Note: the PDK is modified. The flow below ran on IHP SG13G2 with a modified .lib file, in which the cells' delays, pin capacitances and power were randomly rescaled. The results are therefore not those of the original IHP SG13G2. The other PDK files (.lef, .gds, wire RC) are unchanged.

`src/rtl/edf_sched_pkg.sv`:
```
// Shared types and helpers for the EDF receive scheduler.
// Deadlines are compared modulo 2^TIME_W, so every comparison goes through dl_before().
package edf_sched_pkg;

    typedef enum logic [1:0] {
        ST_ARB   = 2'd0,
        ST_XFER  = 2'd1,
        ST_DRAIN = 2'd2
    } state_e;

    localparam int CLS_HI = 13;
    localparam int CLS_LO = 12;
    localparam int DESC_W = 16;
    localparam int PORT_W = 3;

    // a is earlier than b when (a - b), read as a signed w-bit value, is negative.
    // The difference is shifted up so that bit w-1 lands in bit 31.
    function automatic logic dl_before(input logic [31:0] a, input logic [31:0] b, input int w);
        logic [31:0] d;
        d = (a - b) << (32 - w);
        return d[31];
    endfunction

endpackage

```
`src/rtl/edf_min_sel.sv`:
```
// Combinational earliest-deadline selector built as a binary tree.
// The left child wins unless the right one is strictly earlier, so the lowest index wins ties.
module edf_min_sel
    import edf_sched_pkg::*;
#(
    parameter int NPORT  = 4,
    parameter int TIME_W = 16
) (
    input  logic [NPORT-1:0]             vld_i,
    input  logic [NPORT-1:0][TIME_W-1:0] dl_i,
    output logic [PORT_W-1:0]            idx_o,
    output logic                         vld_o
);

    localparam int LVL = (NPORT > 1) ? $clog2(NPORT) : 1;
    localparam int N2  = 1 << LVL;

    // Heap layout: node 1 is the root, leaves occupy N2..2*N2-1.
    logic              nv [1:2*N2-1];
    logic [TIME_W-1:0] nd [1:2*N2-1];
    logic [PORT_W-1:0] ni [1:2*N2-1];

    genvar i;
    for (i = 0; i < N2; i++) begin : g_leaf
        if (i < NPORT) begin : g_real
            assign nv[N2+i] = vld_i[i];
            assign nd[N2+i] = dl_i[i];
            assign ni[N2+i] = PORT_W'(i);
        end else begin : g_pad
            assign nv[N2+i] = 1'b0;
            assign nd[N2+i] = '0;
            assign ni[N2+i] = '0;
        end
    end

    for (i = 1; i < N2; i++) begin : g_node
        logic take_r;
        assign take_r = nv[2*i+1] &&
                        (!nv[2*i] || dl_before(32'(nd[2*i+1]), 32'(nd[2*i]), TIME_W));
        assign nv[i] = nv[2*i] | nv[2*i+1];
        assign nd[i] = take_r ? nd[2*i+1] : nd[2*i];
        assign ni[i] = take_r ? ni[2*i+1] : ni[2*i];
    end

    assign idx_o = ni[1];
    assign vld_o = nv[1];

endmodule

```
`src/rtl/edf_rx_sched.sv`:
```
// Earliest-deadline-first drain of NPORT MAC receive FIFO pairs into one byte stream.
// Each port keeps one prefetched descriptor stamped with an absolute deadline.
module edf_rx_sched
    import edf_sched_pkg::*;
#(
    parameter int NPORT  = 4,
    parameter int LEN_W  = 12,
    parameter int TIME_W = 16,
    parameter int SLACK0 = 64,
    parameter int SLACK1 = 250,
    parameter int SLACK2 = 1000,
    parameter int SLACK3 = 4000
) (
    input  logic                  clk,
    input  logic                  rstn,
    input  logic [NPORT-1:0]      ptr_fifo_empty,
    output logic [NPORT-1:0]      ptr_fifo_rd,
    input  logic [16*NPORT-1:0]   ptr_fifo_dout,
    output logic [NPORT-1:0]      data_fifo_rd,
    input  logic [8*NPORT-1:0]    data_fifo_dout,
    input  logic [LEN_W:0]        out_free,
    output logic                  out_valid,
    output logic [7:0]            out_data,
    output logic                  out_sop,
    output logic                  out_eop,
    output logic [2:0]            out_port,
    output logic                  busy,
    output logic [15:0]           miss_cnt
);

    state_e                        state_q, state_d;
    logic [TIME_W-1:0]             now_q;
    logic [NPORT-1:0]              head_v_q, pend_q;
    logic [NPORT-1:0][LEN_W-1:0]   len_q;
    logic [NPORT-1:0][TIME_W-1:0]  dl_q;
    logic [PORT_W-1:0]             g_q;
    logic [LEN_W-1:0]              cnt_q;
    logic                          first_q, vld_q, sop_q, eop_q;
    logic [15:0]                   miss_q;

    logic [PORT_W-1:0]             win_idx;
    logic                          win_v;
    logic [LEN_W-1:0]              win_len;
    logic [TIME_W-1:0]             win_dl;
    logic                          arb_drop, grant, win_late;
    logic                          unused_desc;

    function automatic logic [TIME_W-1:0] slack_of(input logic [1:0] cls);
        case (cls)
            2'd0:    return TIME_W'(SLACK0);
            2'd1:    return TIME_W'(SLACK1);
            2'd2:    return TIME_W'(SLACK2);
            default: return TIME_W'(SLACK3);
        endcase
    endfunction

    edf_min_sel #(.NPORT(NPORT), .TIME_W(TIME_W)) u_min_sel (
        .vld_i (head_v_q),
        .dl_i  (dl_q),
        .idx_o (win_idx),
        .vld_o (win_v)
    );

    always_comb begin
        win_len = '0;
        win_dl  = '0;
        for (int p = 0; p < NPORT; p++) begin
            if (win_idx == PORT_W'(p)) begin
                win_len = len_q[p];
                win_dl  = dl_q[p];
            end
        end
    end

    // A stalled winner blocks arbitration: no other port is tried in its place.
    assign arb_drop = (state_q == ST_ARB) && win_v && (win_len == '0);
    assign grant    = (state_q == ST_ARB) && win_v && (win_len != '0) &&
                      (out_free >= {1'b0, win_len});
    assign win_late = dl_before(32'(win_dl), 32'(now_q), TIME_W);

    // One pop in flight per port: pend_q blocks a second pop until the head is captured.
    assign ptr_fifo_rd = rstn ? (~head_v_q & ~pend_q & ~ptr_fifo_empty) : '0;
    assign unused_desc = ^ptr_fifo_dout;

    always_ff @(posedge clk) begin
        if (!rstn) begin
            now_q    <= '0;
            head_v_q <= '0;
            pend_q   <= '0;
            len_q    <= '0;
            dl_q     <= '0;
            g_q      <= '0;
            cnt_q    <= '0;
            first_q  <= 1'b0;
            vld_q    <= 1'b0;
            sop_q    <= 1'b0;
            eop_q    <= 1'b0;
            miss_q   <= '0;
        end else begin
            now_q  <= now_q + TIME_W'(1);
            pend_q <= ptr_fifo_rd;
            for (int p = 0; p < NPORT; p++) begin
                if (pend_q[p]) begin
                    len_q[p]    <= ptr_fifo_dout[DESC_W*p +: LEN_W];
                    dl_q[p]     <= now_q + slack_of(ptr_fifo_dout[DESC_W*p+CLS_LO +: 2]);
                    head_v_q[p] <= 1'b1;
                end else if ((arb_drop || grant) && win_idx == PORT_W'(p)) begin
                    head_v_q[p] <= 1'b0;
                end
            end
            if (grant) begin
                g_q     <= win_idx;
                cnt_q   <= win_len;
                first_q <= 1'b1;
                if (win_late && miss_q != 16'hFFFF)
                    miss_q <= miss_q + 16'd1;
            end else if (state_q == ST_XFER) begin
                cnt_q   <= cnt_q - LEN_W'(1);
                first_q <= 1'b0;
            end
            vld_q <= (state_q == ST_XFER);
            sop_q <= (state_q == ST_XFER) && first_q;
            eop_q <= (state_q == ST_XFER) && (cnt_q == LEN_W'(1));
        end
    end

    always_ff @(posedge clk) begin
        if (!rstn) state_q <= ST_ARB;
        else       state_q <= state_d;
    end

    always_comb begin
        state_d = state_q;
        case (state_q)
            ST_ARB:   if (grant) state_d = ST_XFER;
            ST_XFER:  if (cnt_q == LEN_W'(1)) state_d = ST_DRAIN;
            ST_DRAIN: state_d = ST_ARB;
            default:  state_d = ST_ARB;
        endcase
    end

    always_comb begin
        data_fifo_rd = '0;
        for (int p = 0; p < NPORT; p++)
            data_fifo_rd[p] = (state_q == ST_XFER) && (g_q == PORT_W'(p));
        busy = (state_q != ST_ARB);
    end

    always_comb begin
        out_data = '0;
        for (int p = 0; p < NPORT; p++)
            if (g_q == PORT_W'(p)) out_data = data_fifo_dout[8*p +: 8];
    end

    assign out_valid = vld_q;
    assign out_sop   = sop_q;
    assign out_eop   = eop_q;
    assign out_port  = g_q;
    assign miss_cnt  = miss_q;

endmodule

```
`config.mk`:
```
export PLATFORM = ihp-sg13g2
export DESIGN_NAME = edf_rx_sched
export DESIGN_NICKNAME = d
export VERILOG_FILES = /design/src/rtl/edf_sched_pkg.sv /design/src/rtl/edf_min_sel.sv /design/src/rtl/edf_rx_sched.sv
export SDC_FILE = /design/constraint.sdc
export NUM_CORES = 1
export LEC_CHECK = 0
export ABC_AREA = 1
export ABC_CLOCK_PERIOD_IN_PS = 4890
export BUFFER_PORTS_ARGS = -buffer_cell sg13g2_buf_2
export CAP_MARGIN = 15
export CORE_ASPECT_RATIO = 0.6
export CORE_MARGIN = 20
export CORE_UTILIZATION = 30
export CTS_BUF_LIST = sg13g2_buf_8 sg13g2_buf_16
export CTS_CLUSTER_DIAMETER = 80
export DETAILED_ROUTE_END_ITERATION = 7
export GPL_ROUTABILITY_DRIVEN = 1
export LIB_FILES = /design/modified/sg13g2_stdcell_typ_1p20V_25C.lib
export PLACE_DENSITY = 0.45
export SYNTH_ARGS = -nofsm -noshare
export SYNTH_HDL_FRONTEND = slang
export SYNTH_SLANG_ARGS = --single-unit
export TNS_END_PERCENT = 50
```
`constraint.sdc`:
```
create_clock -name clk -period 4.89 [get_ports clk]
set_input_delay 0.489 -clock clk [delete_from_list [all_inputs] [get_ports clk]]
set_output_delay 0.489 -clock clk [all_outputs]
set_load 0.01 [all_outputs]
```
`ihp-sg13g2_excerpts/config.mk`:
```
# From ihp-sg13g2/config.mk (excerpt)
# The design's config.mk overrides what is set with ?=.
export DONT_USE_CELLS += \
sg13g2_lgcp_1 \
sg13g2_sighold \
sg13g2_slgcp_1 \
sg13g2_dfrbp_2
export CORE_MARGIN ?= 17.5
export PLACE_DENSITY ?= 0.65
export MIN_ROUTING_LAYER    ?= Metal2
export MAX_ROUTING_LAYER    ?= Metal5
```
`ihp-sg13g2_excerpts/tech.lef`:
```
# From ihp-sg13g2/lef/sg13g2_tech.lef (excerpt)
LAYER Metal1
  TYPE ROUTING ;
  DIRECTION HORIZONTAL ;
  PITCH 0.42 ;
  WIDTH 0.16 ;
END Metal1
LAYER Metal2
  TYPE ROUTING ;
  DIRECTION VERTICAL ;
  PITCH 0.48 ;
  WIDTH 0.20 ;
END Metal2
LAYER Metal3
  TYPE ROUTING ;
  DIRECTION HORIZONTAL ;
  PITCH 0.42 ;
  WIDTH 0.20 ;
END Metal3
LAYER Metal4
  TYPE ROUTING ;
  DIRECTION VERTICAL ;
  PITCH 0.48 ;
  WIDTH 0.20 ;
END Metal4
LAYER Metal5
  TYPE ROUTING ;
  DIRECTION HORIZONTAL ;
  PITCH 0.42 ;
  WIDTH 0.20 ;
END Metal5
# From ihp-sg13g2/lef/sg13g2_stdcell.lef (excerpt)
SITE CoreSite
  CLASS CORE ;
  SIZE 0.48 BY 3.78 ;
END CoreSite
```
`ihp-sg13g2_excerpts/setRC.tcl`:
```
# From ihp-sg13g2/setRC.tcl (excerpt)
# kohm/um and pF/um, for estimates until the routed wires are extracted.
set_layer_rc -layer Metal2 -resistance 2.53519E-03 -capacitance 1.69121E-04
set_layer_rc -layer Metal3 -resistance 1.54329E-03 -capacitance 1.82832E-04
set_layer_rc -layer Metal4 -resistance 6.31424E-04 -capacitance 1.66454E-04
set_layer_rc -layer Metal5 -resistance 6.84051E-04 -capacitance 8.57431E-05
set_wire_rc -signal -resistance 2.07259E-03 -capacitance 1.73072E-04
set_wire_rc -clock -resistance 2.48603E-03 -capacitance 1.44812E-04
```
`ihp-sg13g2_excerpts/modified/cells.lib`:
```
/* modified .lib (not the original values) */
/* Excerpt of the modified library that the flow read. It holds, for a selection of cell families,
   the type with the most total area after synthesis of run 1. Some cells of the worst setup path
   after synthesis of run 1 are included. Some of that path's arcs have their delay table, with only
   the index points near the path's slews and loads. Further tables are examples, with their first
   few index points only. Everything else is left out. */
/* /design/modified/sg13g2_stdcell_typ_1p20V_25C.lib (modified) */
library (sg13g2_stdcell_typ_1p20V_25C) {
  delay_model : table_lookup;
  capacitive_load_unit (1,pf);
  leakage_power_unit : "1pW";
  time_unit : "1ns";
  voltage_unit : "1V";
  nom_voltage : 1.2;
  power_lut_template (POWER_7x7ds1) {
    variable_1 : input_transition_time;
    variable_2 : total_output_net_capacitance;
  }
  lu_table_template (TIMING_DELAY_7x7ds1) {
    variable_1 : input_net_transition;
    variable_2 : total_output_net_capacitance;
  }
  power_lut_template (passive_POWER_7x1ds1) {
    variable_1 : input_transition_time;
  }
  cell (sg13g2_a21oi_1) {
    area : 9.072;
    cell_leakage_power : 145.386;
    pin (Y) {
      direction : "output";
      function : "!((A1*A2)+B1)";
    }
    pin (A1) {
      direction : "input";
      capacitance : 0.00283308;
    }
    pin (A2) {
      direction : "input";
      capacitance : 0.00286652;
    }
    pin (B1) {
      direction : "input";
      capacitance : 0.00270559;
    }
  }
  cell (sg13g2_a21oi_2) {
    area : 14.5152;
    pin (Y) {
      direction : "output";
      function : "!((A1*A2)+B1)";
      timing () {
        related_pin : "A1";
        timing_sense : negative_unate;
        timing_type : combinational;
        cell_fall (TIMING_DELAY_7x7ds1) {
          index_1 ("0.0186, 0.0966");
          index_2 ("0.001, 0.0468");
          values ( \
            "0.0378992, 0.14031", \
            "0.0669101, 0.184443" \
          );
        }
      }
    }
    pin (A1) {
      direction : "input";
      capacitance : 0.00546426;
    }
    pin (A2) {
      direction : "input";
      capacitance : 0.00571546;
    }
    pin (B1) {
      direction : "input";
      capacitance : 0.0053017;
    }
  }
  cell (sg13g2_and2_1) {
    area : 9.072;
    cell_leakage_power : 104.584;
    pin (X) {
      direction : "output";
      function : "(A*B)";
      timing () {
        related_pin : "A";
        timing_sense : positive_unate;
        timing_type : combinational;
        cell_rise (TIMING_DELAY_7x7ds1) {
          index_1 ("0.0186, 0.0966");
          index_2 ("0.001, 0.0234, 0.039");
          values ( \
            "0.0563529, 0.11482, 0.151967", \
            "0.0837141, 0.143008, 0.180091" \
          );
        }
      }
    }
    pin (A) {
      direction : "input";
      capacitance : 0.00264426;
    }
    pin (B) {
      direction : "input";
      capacitance : 0.00263756;
    }
  }
  cell (sg13g2_buf_1) {
    area : 7.2576;
    cell_leakage_power : 71.7061;
    pin (X) {
      direction : "output";
      function : "A";
    }
    pin (A) {
      direction : "input";
      capacitance : 0.00217285;
    }
  }
  cell (sg13g2_buf_4) {
    area : 14.5152;
    pin (X) {
      direction : "output";
      function : "A";
      timing () {
        related_pin : "A";
        timing_sense : positive_unate;
        timing_type : combinational;
        cell_rise (TIMING_DELAY_7x7ds1) {
          index_1 ("0.0186, 0.0966, 0.174, 0.3294");
          index_2 ("0.001, 0.0936, 0.156");
          values ( \
            "0.0772403, 0.159654, 0.207638", \
            "0.122693, 0.206396, 0.25413", \
            "0.154855, 0.241254, 0.288804", \
            "0.202757, 0.295005, 0.341352" \
          );
        }
      }
    }
    pin (A) {
      direction : "input";
      capacitance : 0.00355406;
    }
  }
  cell (sg13g2_dfrbpq_1) {
    area : 48.9888;
    cell_leakage_power : 357.361;
    pin (Q) {
      direction : "output";
      function : "IQ";
      timing () {
        related_pin : "CLK";
        timing_sense : non_unate;
        timing_type : rising_edge;
        cell_rise (TIMING_DELAY_7x7ds1) {
          index_1 ("0.0186, 0.0966");
          index_2 ("0.001, 0.0234, 0.039");
          values ( \
            "0.156312, 0.221556, 0.264872", \
            "0.193883, 0.259702, 0.303134" \
          );
        }
      }
    }
    pin (CLK) {
      direction : "input";
      capacitance : 0.00204956;
      internal_power () {
        rise_power (passive_POWER_7x1ds1) {
          index_1 ("0.0186, 0.0966, 0.174");
          values ( \
            "0.0124829, 0.0120464, 0.0120762" \
          );
        }
      }
    }
    pin (D) {
      direction : "input";
      capacitance : 0.00105052;
    }
    pin (RESET_B) {
      direction : "input";
      capacitance : 0.00376413;
    }
    ff (IQ,IQN) {
      clear : "RESET_B'";
      clocked_on : "CLK";
      next_state : "D";
    }
  }
  cell (sg13g2_inv_1) {
    area : 5.4432;
    cell_leakage_power : 42.2121;
    pin (Y) {
      direction : "output";
      function : "!(A)";
    }
    pin (A) {
      direction : "input";
      capacitance : 0.00240866;
    }
  }
  cell (sg13g2_inv_4) {
    area : 10.8864;
    pin (Y) {
      direction : "output";
      function : "!(A)";
      timing () {
        related_pin : "A";
        timing_sense : negative_unate;
        timing_type : combinational;
        cell_fall (TIMING_DELAY_7x7ds1) {
          index_1 ("0.0186, 0.0966, 0.174");
          index_2 ("0.001, 0.0936");
          values ( \
            "0.0222825, 0.0987966", \
            "0.043813, 0.161217", \
            "0.0547094, 0.207729" \
          );
        }
      }
    }
    pin (A) {
      direction : "input";
      capacitance : 0.00942572;
    }
  }
  cell (sg13g2_mux2_1) {
    area : 18.144;
    cell_leakage_power : 172.437;
    pin (X) {
      direction : "output";
      function : "(!S*A0)+(S*A1)";
      timing () {
        related_pin : "A0";
        timing_sense : positive_unate;
        timing_type : combinational;
        cell_rise (TIMING_DELAY_7x7ds1) {
          index_1 ("0.0186, 0.0966, 0.174");
          index_2 ("0.001, 0.0234");
          values ( \
            "0.0723191, 0.136964", \
            "0.104828, 0.169777", \
            "0.12695, 0.192716" \
          );
        }
      }
    }
    pin (A0) {
      direction : "input";
      capacitance : 0.00244688;
    }
    pin (A1) {
      direction : "input";
      capacitance : 0.00253846;
    }
    pin (S) {
      direction : "input";
      capacitance : 0.00444427;
    }
  }
  cell (sg13g2_nand2_1) {
    area : 7.2576;
    cell_leakage_power : 82.8705;
    pin (Y) {
      direction : "output";
      function : "!(A*B)";
      internal_power () {
        related_pin : "B";
        rise_power (POWER_7x7ds1) {
          index_1 ("0.0186, 0.0966");
          index_2 ("0.001, 0.0234, 0.039");
          values ( \
            "0.00197569, 0.00212513, 0.00210013", \
            "0.00182118, 0.00198725, 0.00199251" \
          );
        }
      }
    }
    pin (A) {
      direction : "input";
      capacitance : 0.00225103;
    }
    pin (B) {
      direction : "input";
      capacitance : 0.00232293;
    }
  }
  cell (sg13g2_nand2_2) {
    area : 10.8864;
    pin (Y) {
      direction : "output";
      function : "!(A*B)";
      timing () {
        related_pin : "B";
        timing_sense : negative_unate;
        timing_type : combinational;
        cell_rise (TIMING_DELAY_7x7ds1) {
          index_1 ("0.0186, 0.0966");
          index_2 ("0.001, 0.0468");
          values ( \
            "0.0305197, 0.112003", \
            "0.0604781, 0.165545" \
          );
        }
      }
    }
    pin (A) {
      direction : "input";
      capacitance : 0.00436146;
    }
    pin (B) {
      direction : "input";
      capacitance : 0.00445624;
    }
  }
  cell (sg13g2_nor2_1) {
    area : 7.2576;
    cell_leakage_power : 77.9481;
    pin (Y) {
      direction : "output";
      function : "!(A+B)";
      internal_power () {
        related_pin : "B";
        rise_power (POWER_7x7ds1) {
          index_1 ("0.0186, 0.0966");
          index_2 ("0.001, 0.0234, 0.039");
          values ( \
            "0.00171762, 0.00203889, 0.00204082", \
            "0.00165348, 0.00184412, 0.00187143" \
          );
        }
      }
    }
    pin (A) {
      direction : "input";
      capacitance : 0.00249336;
    }
    pin (B) {
      direction : "input";
      capacitance : 0.00239363;
    }
  }
  cell (sg13g2_nor2_2) {
    area : 10.8864;
    pin (Y) {
      direction : "output";
      function : "!(A+B)";
      timing () {
        related_pin : "B";
        timing_sense : negative_unate;
        timing_type : combinational;
        cell_rise (TIMING_DELAY_7x7ds1) {
          index_1 ("0.0186, 0.0966");
          index_2 ("0.001, 0.0234");
          values ( \
            "0.0360306, 0.115208", \
            "0.0598385, 0.154561" \
          );
        }
      }
    }
    pin (A) {
      direction : "input";
      capacitance : 0.00475872;
    }
    pin (B) {
      direction : "input";
      capacitance : 0.00459554;
    }
  }
  cell (sg13g2_o21ai_1) {
    area : 9.072;
    cell_leakage_power : 162.099;
    pin (Y) {
      direction : "output";
      function : "!((A1+A2)*B1)";
      timing () {
        related_pin : "A2";
        timing_sense : negative_unate;
        timing_type : combinational;
        cell_fall (TIMING_DELAY_7x7ds1) {
          index_1 ("0.0186, 0.0966");
          index_2 ("0.001, 0.0234");
          values ( \
            "0.0503327, 0.171101", \
            "0.080084, 0.215988" \
          );
        }
      }
    }
    pin (A1) {
      direction : "input";
      capacitance : 0.0023938;
    }
    pin (A2) {
      direction : "input";
      capacitance : 0.00237183;
    }
    pin (B1) {
      direction : "input";
      capacitance : 0.00227884;
    }
  }
  cell (sg13g2_tiehi) {
    area : 7.2576;
    cell_leakage_power : 38.9043;
    pin (L_HI) {
      direction : "output";
      function : "1";
    }
  }
  cell (sg13g2_xnor2_1) {
    area : 14.5152;
    cell_leakage_power : 153.866;
    pin (Y) {
      direction : "output";
      function : "!(A^B)";
      timing () {
        related_pin : "A";
        timing_sense : non_unate;
        timing_type : combinational;
        cell_rise (TIMING_DELAY_7x7ds1) {
          index_1 ("0.0186, 0.0966");
          index_2 ("0.001, 0.0234");
          values ( \
            "0.0679951, 0.233019", \
            "0.102422, 0.273229" \
          );
        }
      }
    }
    pin (A) {
      direction : "input";
      capacitance : 0.00590288;
    }
    pin (B) {
      direction : "input";
      capacitance : 0.00534273;
    }
  }
}
```
Results with the modified .lib:
Use of the excerpt's cells after synthesis of run 1
- instances and area (cell ; count ; area of all instances (um^2)):
    dfrbpq_1 ; 172 ; 8426.1
    nor2_1 ; 247 ; 1792.6
    nand2_1 ; 244 ; 1770.9
    a21oi_1 ; 164 ; 1487.8
    o21ai_1 ; 150 ; 1360.8
    inv_1 ; 205 ; 1115.9
    xnor2_1 ; 59 ; 856.4
    buf_1 ; 64 ; 464.5
    nand2_2 ; 42 ; 457.2
    a21oi_2 ; 18 ; 261.3
    and2_1 ; 23 ; 208.7
    nor2_2 ; 10 ; 108.9
    buf_4 ; 5 ; 72.6
    inv_4 ; 4 ; 43.5
    mux2_1 ; 1 ; 18.1
    tiehi ; 1 ; 7.3
    types not in the excerpt (21) ; 277 ; 3184.5
    total ; 1686 ; 21636.9

Cell delays on the worst setup path before layout of run 1
Ideal clock, no wire load.
- path kind: register to register
- launch clock arrival: 0.0000 ns
- arc by arc (cell ; pins ; edges ; input slew (ns) ; fanout ; output load (pF) ; arc delay (ns) ; output arrival (ns)):
    dfrbpq_1 ; CLK to Q ; rise to rise ; 0.0000 ; 1 ; 0.0096 ; 0.1723 ; 0.1723
    inv_4 ; A to Y ; rise to fall ; 0.0501 ; 4 ; 0.0094 ; 0.0394 ; 0.2118
    nand2_1 ; A to Y ; fall to rise ; 0.0258 ; 1 ; 0.0023 ; 0.0355 ; 0.2472
    o21ai_1 ; B1 to Y ; rise to fall ; 0.0359 ; 1 ; 0.0044 ; 0.0644 ; 0.3116
    nor3_2 ; C to Y ; fall to rise ; 0.0611 ; 2 ; 0.0072 ; 0.1016 ; 0.4133
    nand2_2 ; A to Y ; rise to fall ; 0.1014 ; 1 ; 0.0045 ; 0.0728 ; 0.4861
    nor2_2 ; B to Y ; fall to rise ; 0.0511 ; 1 ; 0.0046 ; 0.0599 ; 0.5460
    nand2_2 ; B to Y ; rise to fall ; 0.0506 ; 1 ; 0.0055 ; 0.0665 ; 0.6125
    a21oi_2 ; A1 to Y ; fall to rise ; 0.0404 ; 2 ; 0.0072 ; 0.0717 ; 0.6842
    o21ai_1 ; A2 to Y ; rise to fall ; 0.0703 ; 1 ; 0.0043 ; 0.0892 ; 0.7734
    nand2_2 ; B to Y ; fall to rise ; 0.0680 ; 4 ; 0.0113 ; 0.0711 ; 0.8445
    nand2_2 ; A to Y ; rise to fall ; 0.0558 ; 5 ; 0.0171 ; 0.0949 ; 0.9394
    [19 not listed] ; n/a ; n/a ; n/a ; n/a ; n/a ; n/a ; n/a
    nand2_1 ; B to Y ; fall to rise ; 0.0499 ; 1 ; 0.0044 ; 0.0591 ; 2.6791
    nand2_2 ; A to Y ; rise to fall ; 0.0465 ; 1 ; 0.0043 ; 0.0533 ; 2.7324
    nand2_2 ; A to Y ; fall to rise ; 0.0410 ; 1 ; 0.0044 ; 0.0388 ; 2.7711
    nand2_2 ; A to Y ; rise to fall ; 0.0420 ; 1 ; 0.0022 ; 0.0457 ; 2.8168
    nand2_1 ; A to Y ; fall to rise ; 0.0329 ; 1 ; 0.0044 ; 0.0459 ; 2.8627
    nand2_2 ; A to Y ; rise to fall ; 0.0457 ; 1 ; 0.0043 ; 0.0530 ; 2.9158
    nand2_2 ; A to Y ; fall to rise ; 0.0387 ; 1 ; 0.0054 ; 0.0399 ; 2.9557
    a21oi_2 ; A1 to Y ; rise to fall ; 0.0348 ; 2 ; 0.0089 ; 0.0621 ; 3.0178
    nor3_2 ; C to Y ; fall to rise ; 0.0568 ; 3 ; 0.0167 ; 0.1505 ; 3.1683
    buf_4 ; A to X ; rise to rise ; 0.1659 ; 10 ; 0.0252 ; 0.1740 ; 3.3424
    nand3_1 ; B to Y ; rise to fall ; 0.0526 ; 1 ; 0.0056 ; 0.1158 ; 3.4581
    a21oi_2 ; A2 to Y ; fall to rise ; 0.0932 ; 1 ; 0.0010 ; 0.0813 ; 3.5395
- arrival: 3.5395 ns
- required time: 4.7610 ns
- setup slack: 1.2216 ns

Results with the modified .lib:
==> results of run 1 <==
==> synthesized netlist by cell type, drive strengths merged (2+ instances only) <==
master and count:
nand2b 21, a221oi 12, nand3 51, and2 23, xnor2 59, xor2 19, nand4 10, nor2 257
nand3b 4, a21o 13, a21oi 182, and4 2, and3 2, buf 87, nor2b 25, nor4 12
nor3 30, o21ai 150, nand2 286, dfrbpq 172, inv 223, a22oi 43
==> path summary, 6_finish.rpt <==
| path | start | end | cells after the start |
|---|---|---|---|
| setup / recovery | dl_q[18] | miss_cnt[6] | 50 |
| hold / removal | first_q | out_sop | 1 |
| setup reg to reg | dl_q[18] | miss_cnt[6] | 50 |
| hold reg to reg | first_q | out_sop | 1 |
==> layer usage <==
metal   wire length (um)  up-vias
Metal2             24600     4960
Metal1                 -     6263
Metal4               565        0
Metal3             30500      111
Metal5                 0        -
==> report_power, final <==
part	internal [mW]	switching, mW
clock network	1.38	0.526
logic	0.396	0.517
registers	2.33	0.0662
total	4.11	1.11
==> worst register-to-register path, delay by kind of cell, from the launching register on <==
kind                   cells  stage delay (ps)
AND/OR/NAND/NOR           33             2610
buffers and inverters     11             1150
AO/OA/AOI/OAI              6              560
flip-flops                 1              200
==> through the flow <==
step	setup slack [ps]	total power [mW]	util (%)	setup TNS [ps]	cell area, sq um
6_report	201	5.22	38.4	0	27100
2_1_floorplan	1220	2.97	-	0	22900
5_1_grt	-230	5.45	38.4	-4490	27100
3_3_place_gp	78.6	3.24	34.2	0	24200
3_5_place_dp	40.5	3.24	34.2	0	24200
4_1_cts	43.4	5.17	37.5	0	26500
==> flip-flops by register name (all words and copies together) (netlist names) <==
signal,count
miss_cnt,16
first_q,1
pend_q,4
out_valid,1
now_q,16
head_v_q,4
out_eop,1
out_port,2
state_q,2
out_sop,1
dl_q,64
cnt_q,12
len_q,48
==> cell type report <==
class | count | share of cell area (%)
clock buffer | 49 | 8.19
clock inverter | 12 | 0.241
inverter | 223 | 4.72
multi-input combinational | 1202 | 41.4
sequential | 172 | 31.1
tie | 173 | 4.63
timing repair buffer | 289 | 9.79
==> logic make-up (layout without fill, tap and decap cells) <==
logic type	Yosys count	count (layout)	synth area share, %
AOI/OAI and AO/OA	400	400	18.1
muxes	1	1	0.0839
other	2	173	0.0671
buffers and inverters	310	573	10.3
DFF	172	172	38.9
xor gates and xnor gates	78	78	5.23
and+or+nand+nor	723	723	27.3
==> what timing repair did <==
action	CTS	global route
gates resized for setup	0	93
endpoints found under the setup margin	0	36
setup buffers	0	25
endpoints found under the hold margin	0	0
==> impl_metrics.ini, run 1 <==
[outcome]
status = finished, violations left
failed_checks = max-fanout violations

[critical_path]
path_class = reg -> reg
startpoint_type = register
crit_path_end_kind = register
path_delay_family = simple AND/OR/NAND/NOR gates
worstPathRequired_ps = 5080
cpMostUsedCell = nand2_2
cp_max_fo = 8
ff2ff_setup_slack_ps = 200
path_buf_inv = 11
cp_slowest_cell = nor4_2
max_stage_delay_ps = 210
arrival_ps = 4880

[cells_and_area]
diodes = 0
fin_cells = 2120
syn_to_final_growth_pct = 25.4
drive_gt1_share_pct = 18.1
seqCellArea_sq_um = 8430
final_cell_mix = nor2_1, nand2_1, inv_1
fillers = 4626
multi_input_area_sq_um = 11200
layout_commonest_cell = nor2_1
fin_nets = 2225

[timing]
relSlewSlack_pct = 86.1
tightestPinTransition_ps = 349
finalHoldViolCount = 0
setup_viol = 0
rsz0062_at_grt = yes
drv_fanout = 1
min_period_ps = 4690
max_freq_mhz = 213
whs_ps = 277
fin_skew_ps = 10.1
drv_slew = 0
min_period_over_period_pct = 95.9

[detailed_routing]
dr.pass1.iters = 4
drt_iter0_drc = 328
num_vias = 11300
postRouteAntennaNets = 0
wirelength_um = 55600
remaining_drc_errors = 0
wire_per_inst_um = 26.2
vias_per_cell = 5.35

[global_route]
grt_start_max_net_pins = 17
busiest_layer = Metal3
metal3_usage_pct = 15.3
first_global_vias = 11800
grtUsagemetal2_pct = 14.4
grt_pass1_wl_um = 82000
grt_usage_pct = 7.49
metal4_usage_pct = 0
grt_remaining_overflow = 0
antenna_found_initial = 0

[clock_tree]
cts.sinks = 172
tritoncts.num_buffers = 49
cts_tree = built
root_buffer = buf_16
cts_buffer_depth = 3
cts_hold_buffers = 0
worstSkewPairLatency_ps = 320
cts-htree-levels = 5
clk_pin_slew_ps = 30

[floorplan]
core_sq_um = 70700
dieArea_sq_um = 95900
initial_core_util_pct = 30.6
dieHeight_um = 248
nWellTaps = 0
num_rows = 54
die_w_um = 387
ios = 154

[hold_path]
min_path_type = reg -> reg

[logic_synthesis]
netlist_area_sq_um = 21600
synth_flop_cell = dfrbpq_1
syn_inst = 1686
yosys.area.top_type = dfrbpq_1
synth.avg_cell_area_sq_um = 12.8
synth_area_leaders = dfrbpq_1, nor2_1, nand2_1, a21oi_1, o21ai_1
synth_top_cell_area_share_pct = 38.9
seq_area_frac_synth_pct = 38.9
synth_cell_types = 37
synth_seq_cells = 172
yosysWarnings = 1

[run]
drv_cap = 0

[placed_design]
io_buffer_count = 144
placed_cells = 2034
gp_congestion = 0.470
dp_hpwl_um = 46300

[power_and_ir_drop]
powerDensity_nw_per_um2 = 193
p_leak_nw = 1970
ir_drop_mv = 3.35
(Power assumes the default switching activity.)
==> run 2, diff against run 1 <==
ABC_AREA = unset   (was 1)
Results with the modified .lib:
==> run 2 against run 1 <==
  * The flow still finishes with violations (max-fanout violations)
  * Hold slack worse by 17 ps
  * Sequential power hardly changed
  * Via count is 3.5% higher
  * Cell count is 3.8% lower
  * Sequential cell count stayed put
  * Global-route usage is 0.18 points higher
  * Register-to-register slack better by 120 ps
  * Routed wire length is 13% higher
  * Die area is 10% higher
  * Fmax is 2.7% higher
  * Sequential share of layout area is 1.0 points lower
  * Critical path type unchanged
  * Critical endpoint is now miss_cnt[10]
==> impl_metrics.ini, run 2 <==
[outcome]
status = finished, violations left
failed_checks = max-fanout violations

[floorplan]
dieArea_sq_um = 106000
num_rows = 57
die_w_um = 407
ios = 154
nWellTaps = 0
initial_core_util_pct = 30.7
core_sq_um = 79000
dieHeight_um = 260

[detailed_routing]
wl_metal4_um = 546
wire_per_inst_um = 30.9
wl_metal2_um = 26900
postRouteAntennaNets = 0
vias_per_cell = 5.76
wirelength_um = 63100
wl_metal3_um = 35500
drt_iter0_drc = 380
remaining_drc_errors = 0
dr.pass1.iters = 5
num_vias = 11700

[cells_and_area]
fin_nets = 2144
syn_to_final_growth_pct = 15.7
final_cell_mix = nand2_1, dfrbpq_1, tiehi
largestRegisters = dl_q (64), len_q (48)
largest-register = dl_q
drive_gt1_share_pct = 11.3
fin_cells = 2039
diodes = 0
final_area_sq_um = 28000
largest_reg_flops = 64
layout_commonest_cell = nand2_1
fin_util_pct = 35.5

[timing]
whs_ps = 259
tightestPinTransition_ps = 491
drv_slew = 0
min_period_ps = 4570
max_freq_mhz = 219
relSlewSlack_pct = 80.4
setup_tns_ps = 0
drv_fanout = 1
min_period_over_period_pct = 93.4
rsz0062_at_grt = yes
setup_viol = 0
finalHoldViolCount = 0
fin_skew_ps = 9.43

[logic_synthesis]
yosys.area.top_type = dfrbpq_1
synth_seq_cells = 172
synth_flop_cell = dfrbpq_1
synth_area_leaders = dfrbpq_1, mux2_1, nand2_1, a21oi_1, xnor2_1
synth.avg_cell_area_sq_um = 13.8
ys_top_cells_by_count = nand2_1, dfrbpq_1, nor2_1, buf_1, a21oi_1
synth_top_cell_area_share_pct = 34.8
yosysWarnings = 1
synth_cell_types = 40
netlist_area_sq_um = 24200
syn_inst = 1752
post-synth-top-count-cell = nand2_1
seq_area_frac_synth_pct = 34.8

[hold_path]
min_path_cells = 1
min_path_type = reg -> reg

[global_route]
grt_start_max_net_pins = 17
first_global_vias = 12600
antenna_found_initial = 0
grt_pass1_wl_um = 92500
grt_usage_pct = 7.67
grt_remaining_overflow = 0

[clock_tree]
cts.sinks = 172
cts_tree = built
cts_buffer_depth = 3
root_buffer = buf_16
cts_hold_buffers = 0
worstSkewPairLatency_ps = 330
cts-htree-levels = 5
tritoncts.num_buffers = 49
clk_pin_slew_ps = 20

[critical_path]
worstPathRequired_ps = 5100
crit_path_end_kind = register
arrival_ps = 4770
startpoint_type = register
cp_max_fo = 8
ff2ff_setup_slack_ps = 320
path_class = reg -> reg
reg2reg_depth = 27

[placed_design]
placed_cells = 1962
io_buffer_count = 144
placed_area_sq_um = 25600
gp_congestion = 0.482
dp_hpwl_um = 51800

[run]
drv_cap = 0

[power_and_ir_drop]
ir_drop_mv = 4.32
p_leak_nw = 2270
powerDensity_nw_per_um2 = 198
## run 2: cell count changes in the layout (fill, tap and decap cells not counted), sizes merged, moves of 38 or more
cell | before | now
nand2b | 21 | 78
nand2 | 286 | 210
mux2 | 1 | 99
o21ai | 150 | 112
inv | 235 | 92
nor2 | 257 | 167
## run 2: final cells by class
class | instances | area (sq um)
sequential | 172 | 8430
inverter | 80 | 435
timing repair buffer | 289 | 2450
tie | 173 | 1260
clock inverter | 12 | 65.3
fill | 5189 | 51000
multi-input combinational | 1264 | 13200
clock buffer | 49 | 2220
## run 2: critical path, stage by stage, from the launching register on
cell	delay, ps
dfrbpq_1	220
nor2b_1	180
or3_1	130
o21ai_1	120
a221oi_1	210
nand3_1	240
buf_1	140
nand2_1	80
buf_1	220
mux2_1	200
a22oi_1	120
nand4_1	300
a221oi_1	210
or2_1	140
mux2_1	160
buf_4	180
buf_1	120
mux2_1	160
o21ai_1	80
a21oi_1	100
o21ai_1	130
o21ai_1	110
buf_2	120
buf_1	80
xnor2_1	110
buf_2	170
nor3_1	220
mux2_1	190
## run 2: final timing paths
| kind | startpoint | endpoint |
|---|---|---|
| max | dl_q[10] | miss_cnt[10] |
| min | first_q | out_sop |
| max reg2reg | dl_q[10] | miss_cnt[10] |
| min reg2reg | first_q | out_sop |
## run 2: where the power goes
part | total [mW] | internal, mW | switching [mW]
Clock | 1.94 | 1.38 | 0.556
Sequential | 2.41 | 2.34 | 0.0694
Combinational | 1.19 | 0.558 | 0.631
Total | 5.54 | 4.28 | 1.26
## run 2: stage by stage
| step | total power [mW] | setup WS (ps) |
|---|---|---|
| after CTS | 5.53 | 40.1 |
| final | 5.54 | 324 |
| after global routing | 5.76 | -14.8 |
| after floorplan | 3.30 | 1110 |
| after detailed placement | 3.57 | 72.5 |
| after global placement | 3.56 | 134 |
## run 2: kinds of logic (layout without fill, tap and decap cells)
logic type             after synthesis  count (layout)  synth area share [%]
multiplexers                       107             107                  8.67
AO/OA/AOI/OAI                      347             347                  14.2
buffers and inverters              314             430                  10.9
flip-flops                         172             172                  34.8
other                                2             173                0.0599
XOR/XNOR                           116             116                  6.95
AND/OR/NAND/NOR                    694             694                  24.4
## run 2: timing repair
action,CTS,global route
setup buffers,0,16
endpoints found under the setup margin,0,36
resized for setup,0,10
hold endpoints to repair,0,0
## run 2: layer usage
| metal | up-vias | track usage [%] | share of wire, % |
|---|---|---|---|
| Metal1 | 6311 | - | - |
| Metal2 | 5306 | 14.4 | 43 |
| Metal3 | 117 | 15.9 | 56 |
| Metal4 | 2 | 0.0119 | 0.87 |
| Metal5 | - | 0.0671 | 0.23 |
==> run 3, diff against run 2 <==
MAX_ROUTING_LAYER = Metal4   (was unset)
Results with the modified .lib:
==> run 3 against run 2 <==
  * The run still ends with max-fanout violations unresolved
  * Register-to-register slack barely moved
  * Cell count did not move
  * Cell area barely moved
  * Power barely moved
==> impl_metrics.ini, run 3 (synthesis gave the netlist of run 2 again) <==
[clock_tree]
tritoncts.num_buffers = 49
cts.sinks = 172
worstSkewPairLatency_ps = 330
cts_buffer_depth = 3
cts-htree-levels = 5
root_buffer = buf_16
cts_tree = built
clk_pin_slew_ps = 20
cts_hold_buffers = 0

[critical_path]
ff2ff_setup_slack_ps = 330
crit_path_end = miss_cnt[10]
rr_startpoint = dl_q[10]
startpoint_type = register
worstPathRequired_ps = 5100
reg2reg_depth = 27
r2r-end = miss_cnt[10]
arrival_ps = 4770
path_class = reg -> reg
cp_slowest_cell = dfrbpq_1
cp_max_fo = 8
max_stage_delay_ps = 220
startpoint = dl_q[10]
crit_path_end_kind = register

[detailed_routing]
maxUsedRoutingLayer = Metal4
dr.pass1.iters = 5
wirelength_um = 63100
wire_per_inst_um = 30.9
num_vias = 11700
postRouteAntennaNets = 0
remaining_drc_errors = 0
drt_iter0_drc = 371
wl_metal2_um = 26900
wl_metal3_um = 35500
vias_per_cell = 5.74
wl_metal4_um = 686

[power_and_ir_drop]
p_leak_nw = 2270
p_total_mw = 5.54
powerDensity_nw_per_um2 = 198
ir_drop_mv = 4.34

[cells_and_area]
diodes = 0
final_area_sq_um = 28000
fin_nets = 2144
largest_reg_flops = 64
seqCellArea_sq_um = 8430
fin_util_pct = 35.5
layout_commonest_cell = nand2_1
drive_gt1_share_pct = 11.3
syn_to_final_growth_pct = 15.7
largest-register = dl_q
largestRegisters = dl_q (64), len_q (48)
final_cell_mix = nand2_1, dfrbpq_1, tiehi
multi_input_area_sq_um = 13200
fillers = 5188

[floorplan]
die_w_um = 407
nWellTaps = 0
initial_core_util_pct = 30.7
dieHeight_um = 260
core_sq_um = 79000
dieArea_sq_um = 106000
ios = 154
num_rows = 57

[global_route]
grt_usage_pct = 10.6
first_global_vias = 12700
grt_remaining_overflow = 0
antenna_found_initial = 0
grt_pass1_wl_um = 92600
grt_start_max_net_pins = 17

[outcome]
status = finished, violations left
failed_checks = max-fanout violations

[timing]
relSlewSlack_pct = 80.8
setup_viol = 0
drv_fanout = 1
max_freq_mhz = 219
min_period_over_period_pct = 93.3
tightestPinTransition_ps = 481
finalHoldViolCount = 0
whs_ps = 259
min_period_ps = 4560
drv_slew = 0
layout_setup_ws_ps = 328
fin_skew_ps = 9.43

[placed_design]
gp_congestion = 0.594
pre_cts_slack_ps = 72.5
dp_hpwl_um = 51800
io_buffer_count = 144
placed_area_sq_um = 25600

[hold_path]
min_path_type = reg -> reg

[run]
drv_cap = 0
run 3: cell types whose count changed in the layout (fill, tap and decap cells not counted):
cell | before | now
buf_2 | 162 | 164
buf_1 | 122 | 121
buf_4 | 3 | 2
run 3: power breakdown:
part	switching (mW)	internal, mW	total, mW
Clock	0.556	1.38	1.94
Combinational	0.628	0.556	1.18
Sequential	0.0694	2.34	2.41
Total	1.25	4.28	5.54
run 3: worst max-delay path: cells and delay by family, from the launching register on:
family | cells | cell delay [ps]
compound gates | 10 | 1480
mux | 4 | 780
flops | 1 | 220
simple gates | 5 | 860
buf+inv | 7 | 980
xor+xnor | 1 | 110
run 3: how the worst min path moves through the flow:
stage / from / end / slack [ps] / depth (start not counted)
after CTS: ptr_fifo_empty[1] / pend_q[1] / 260 / 2
final: first_q / out_sop / 260 / 1
after detailed placement: first_q / out_sop / 260 / 1
after global placement: first_q / out_sop / 250 / 1
after floorplan: first_q / out_sop / 240 / 1
after global routing: ptr_fifo_empty[3] / pend_q[3] / 240 / 2
run 3: cell type report:
type / count / area share, %
repair buffers: 289 / 8.71
flip-flops and latches: 172 / 30.1
multi-input cells: 1264 / 47.0
clock buffers: 49 / 7.93
clock inverters: 12 / 0.233
inverters: 80 / 1.55
tie cells: 173 / 4.48
run 3: timing repair:
| action | in CTS | in global routing |
|---|---|---|
| setup buffers | 0 | 16 |
| resized for setup | 0 | 10 |
| endpoints found under the setup margin | 0 | 36 |
run 3: layer usage:
metal   track usage, %  vias to the layer above
Metal5               -                        -
Metal2            14.4                     5271
Metal4               0                        0
Metal1               -                     6304
Metal3            16.0                      123
run 3: per-stage QoR:
stage | TNS (ps) | std cells
global route | -161 | 2039
detailed placement | 0 | 1962
CTS | 0 | 2023
floorplan | 0 | 1923
finish | 0 | 2039
global placement | 0 | 1962
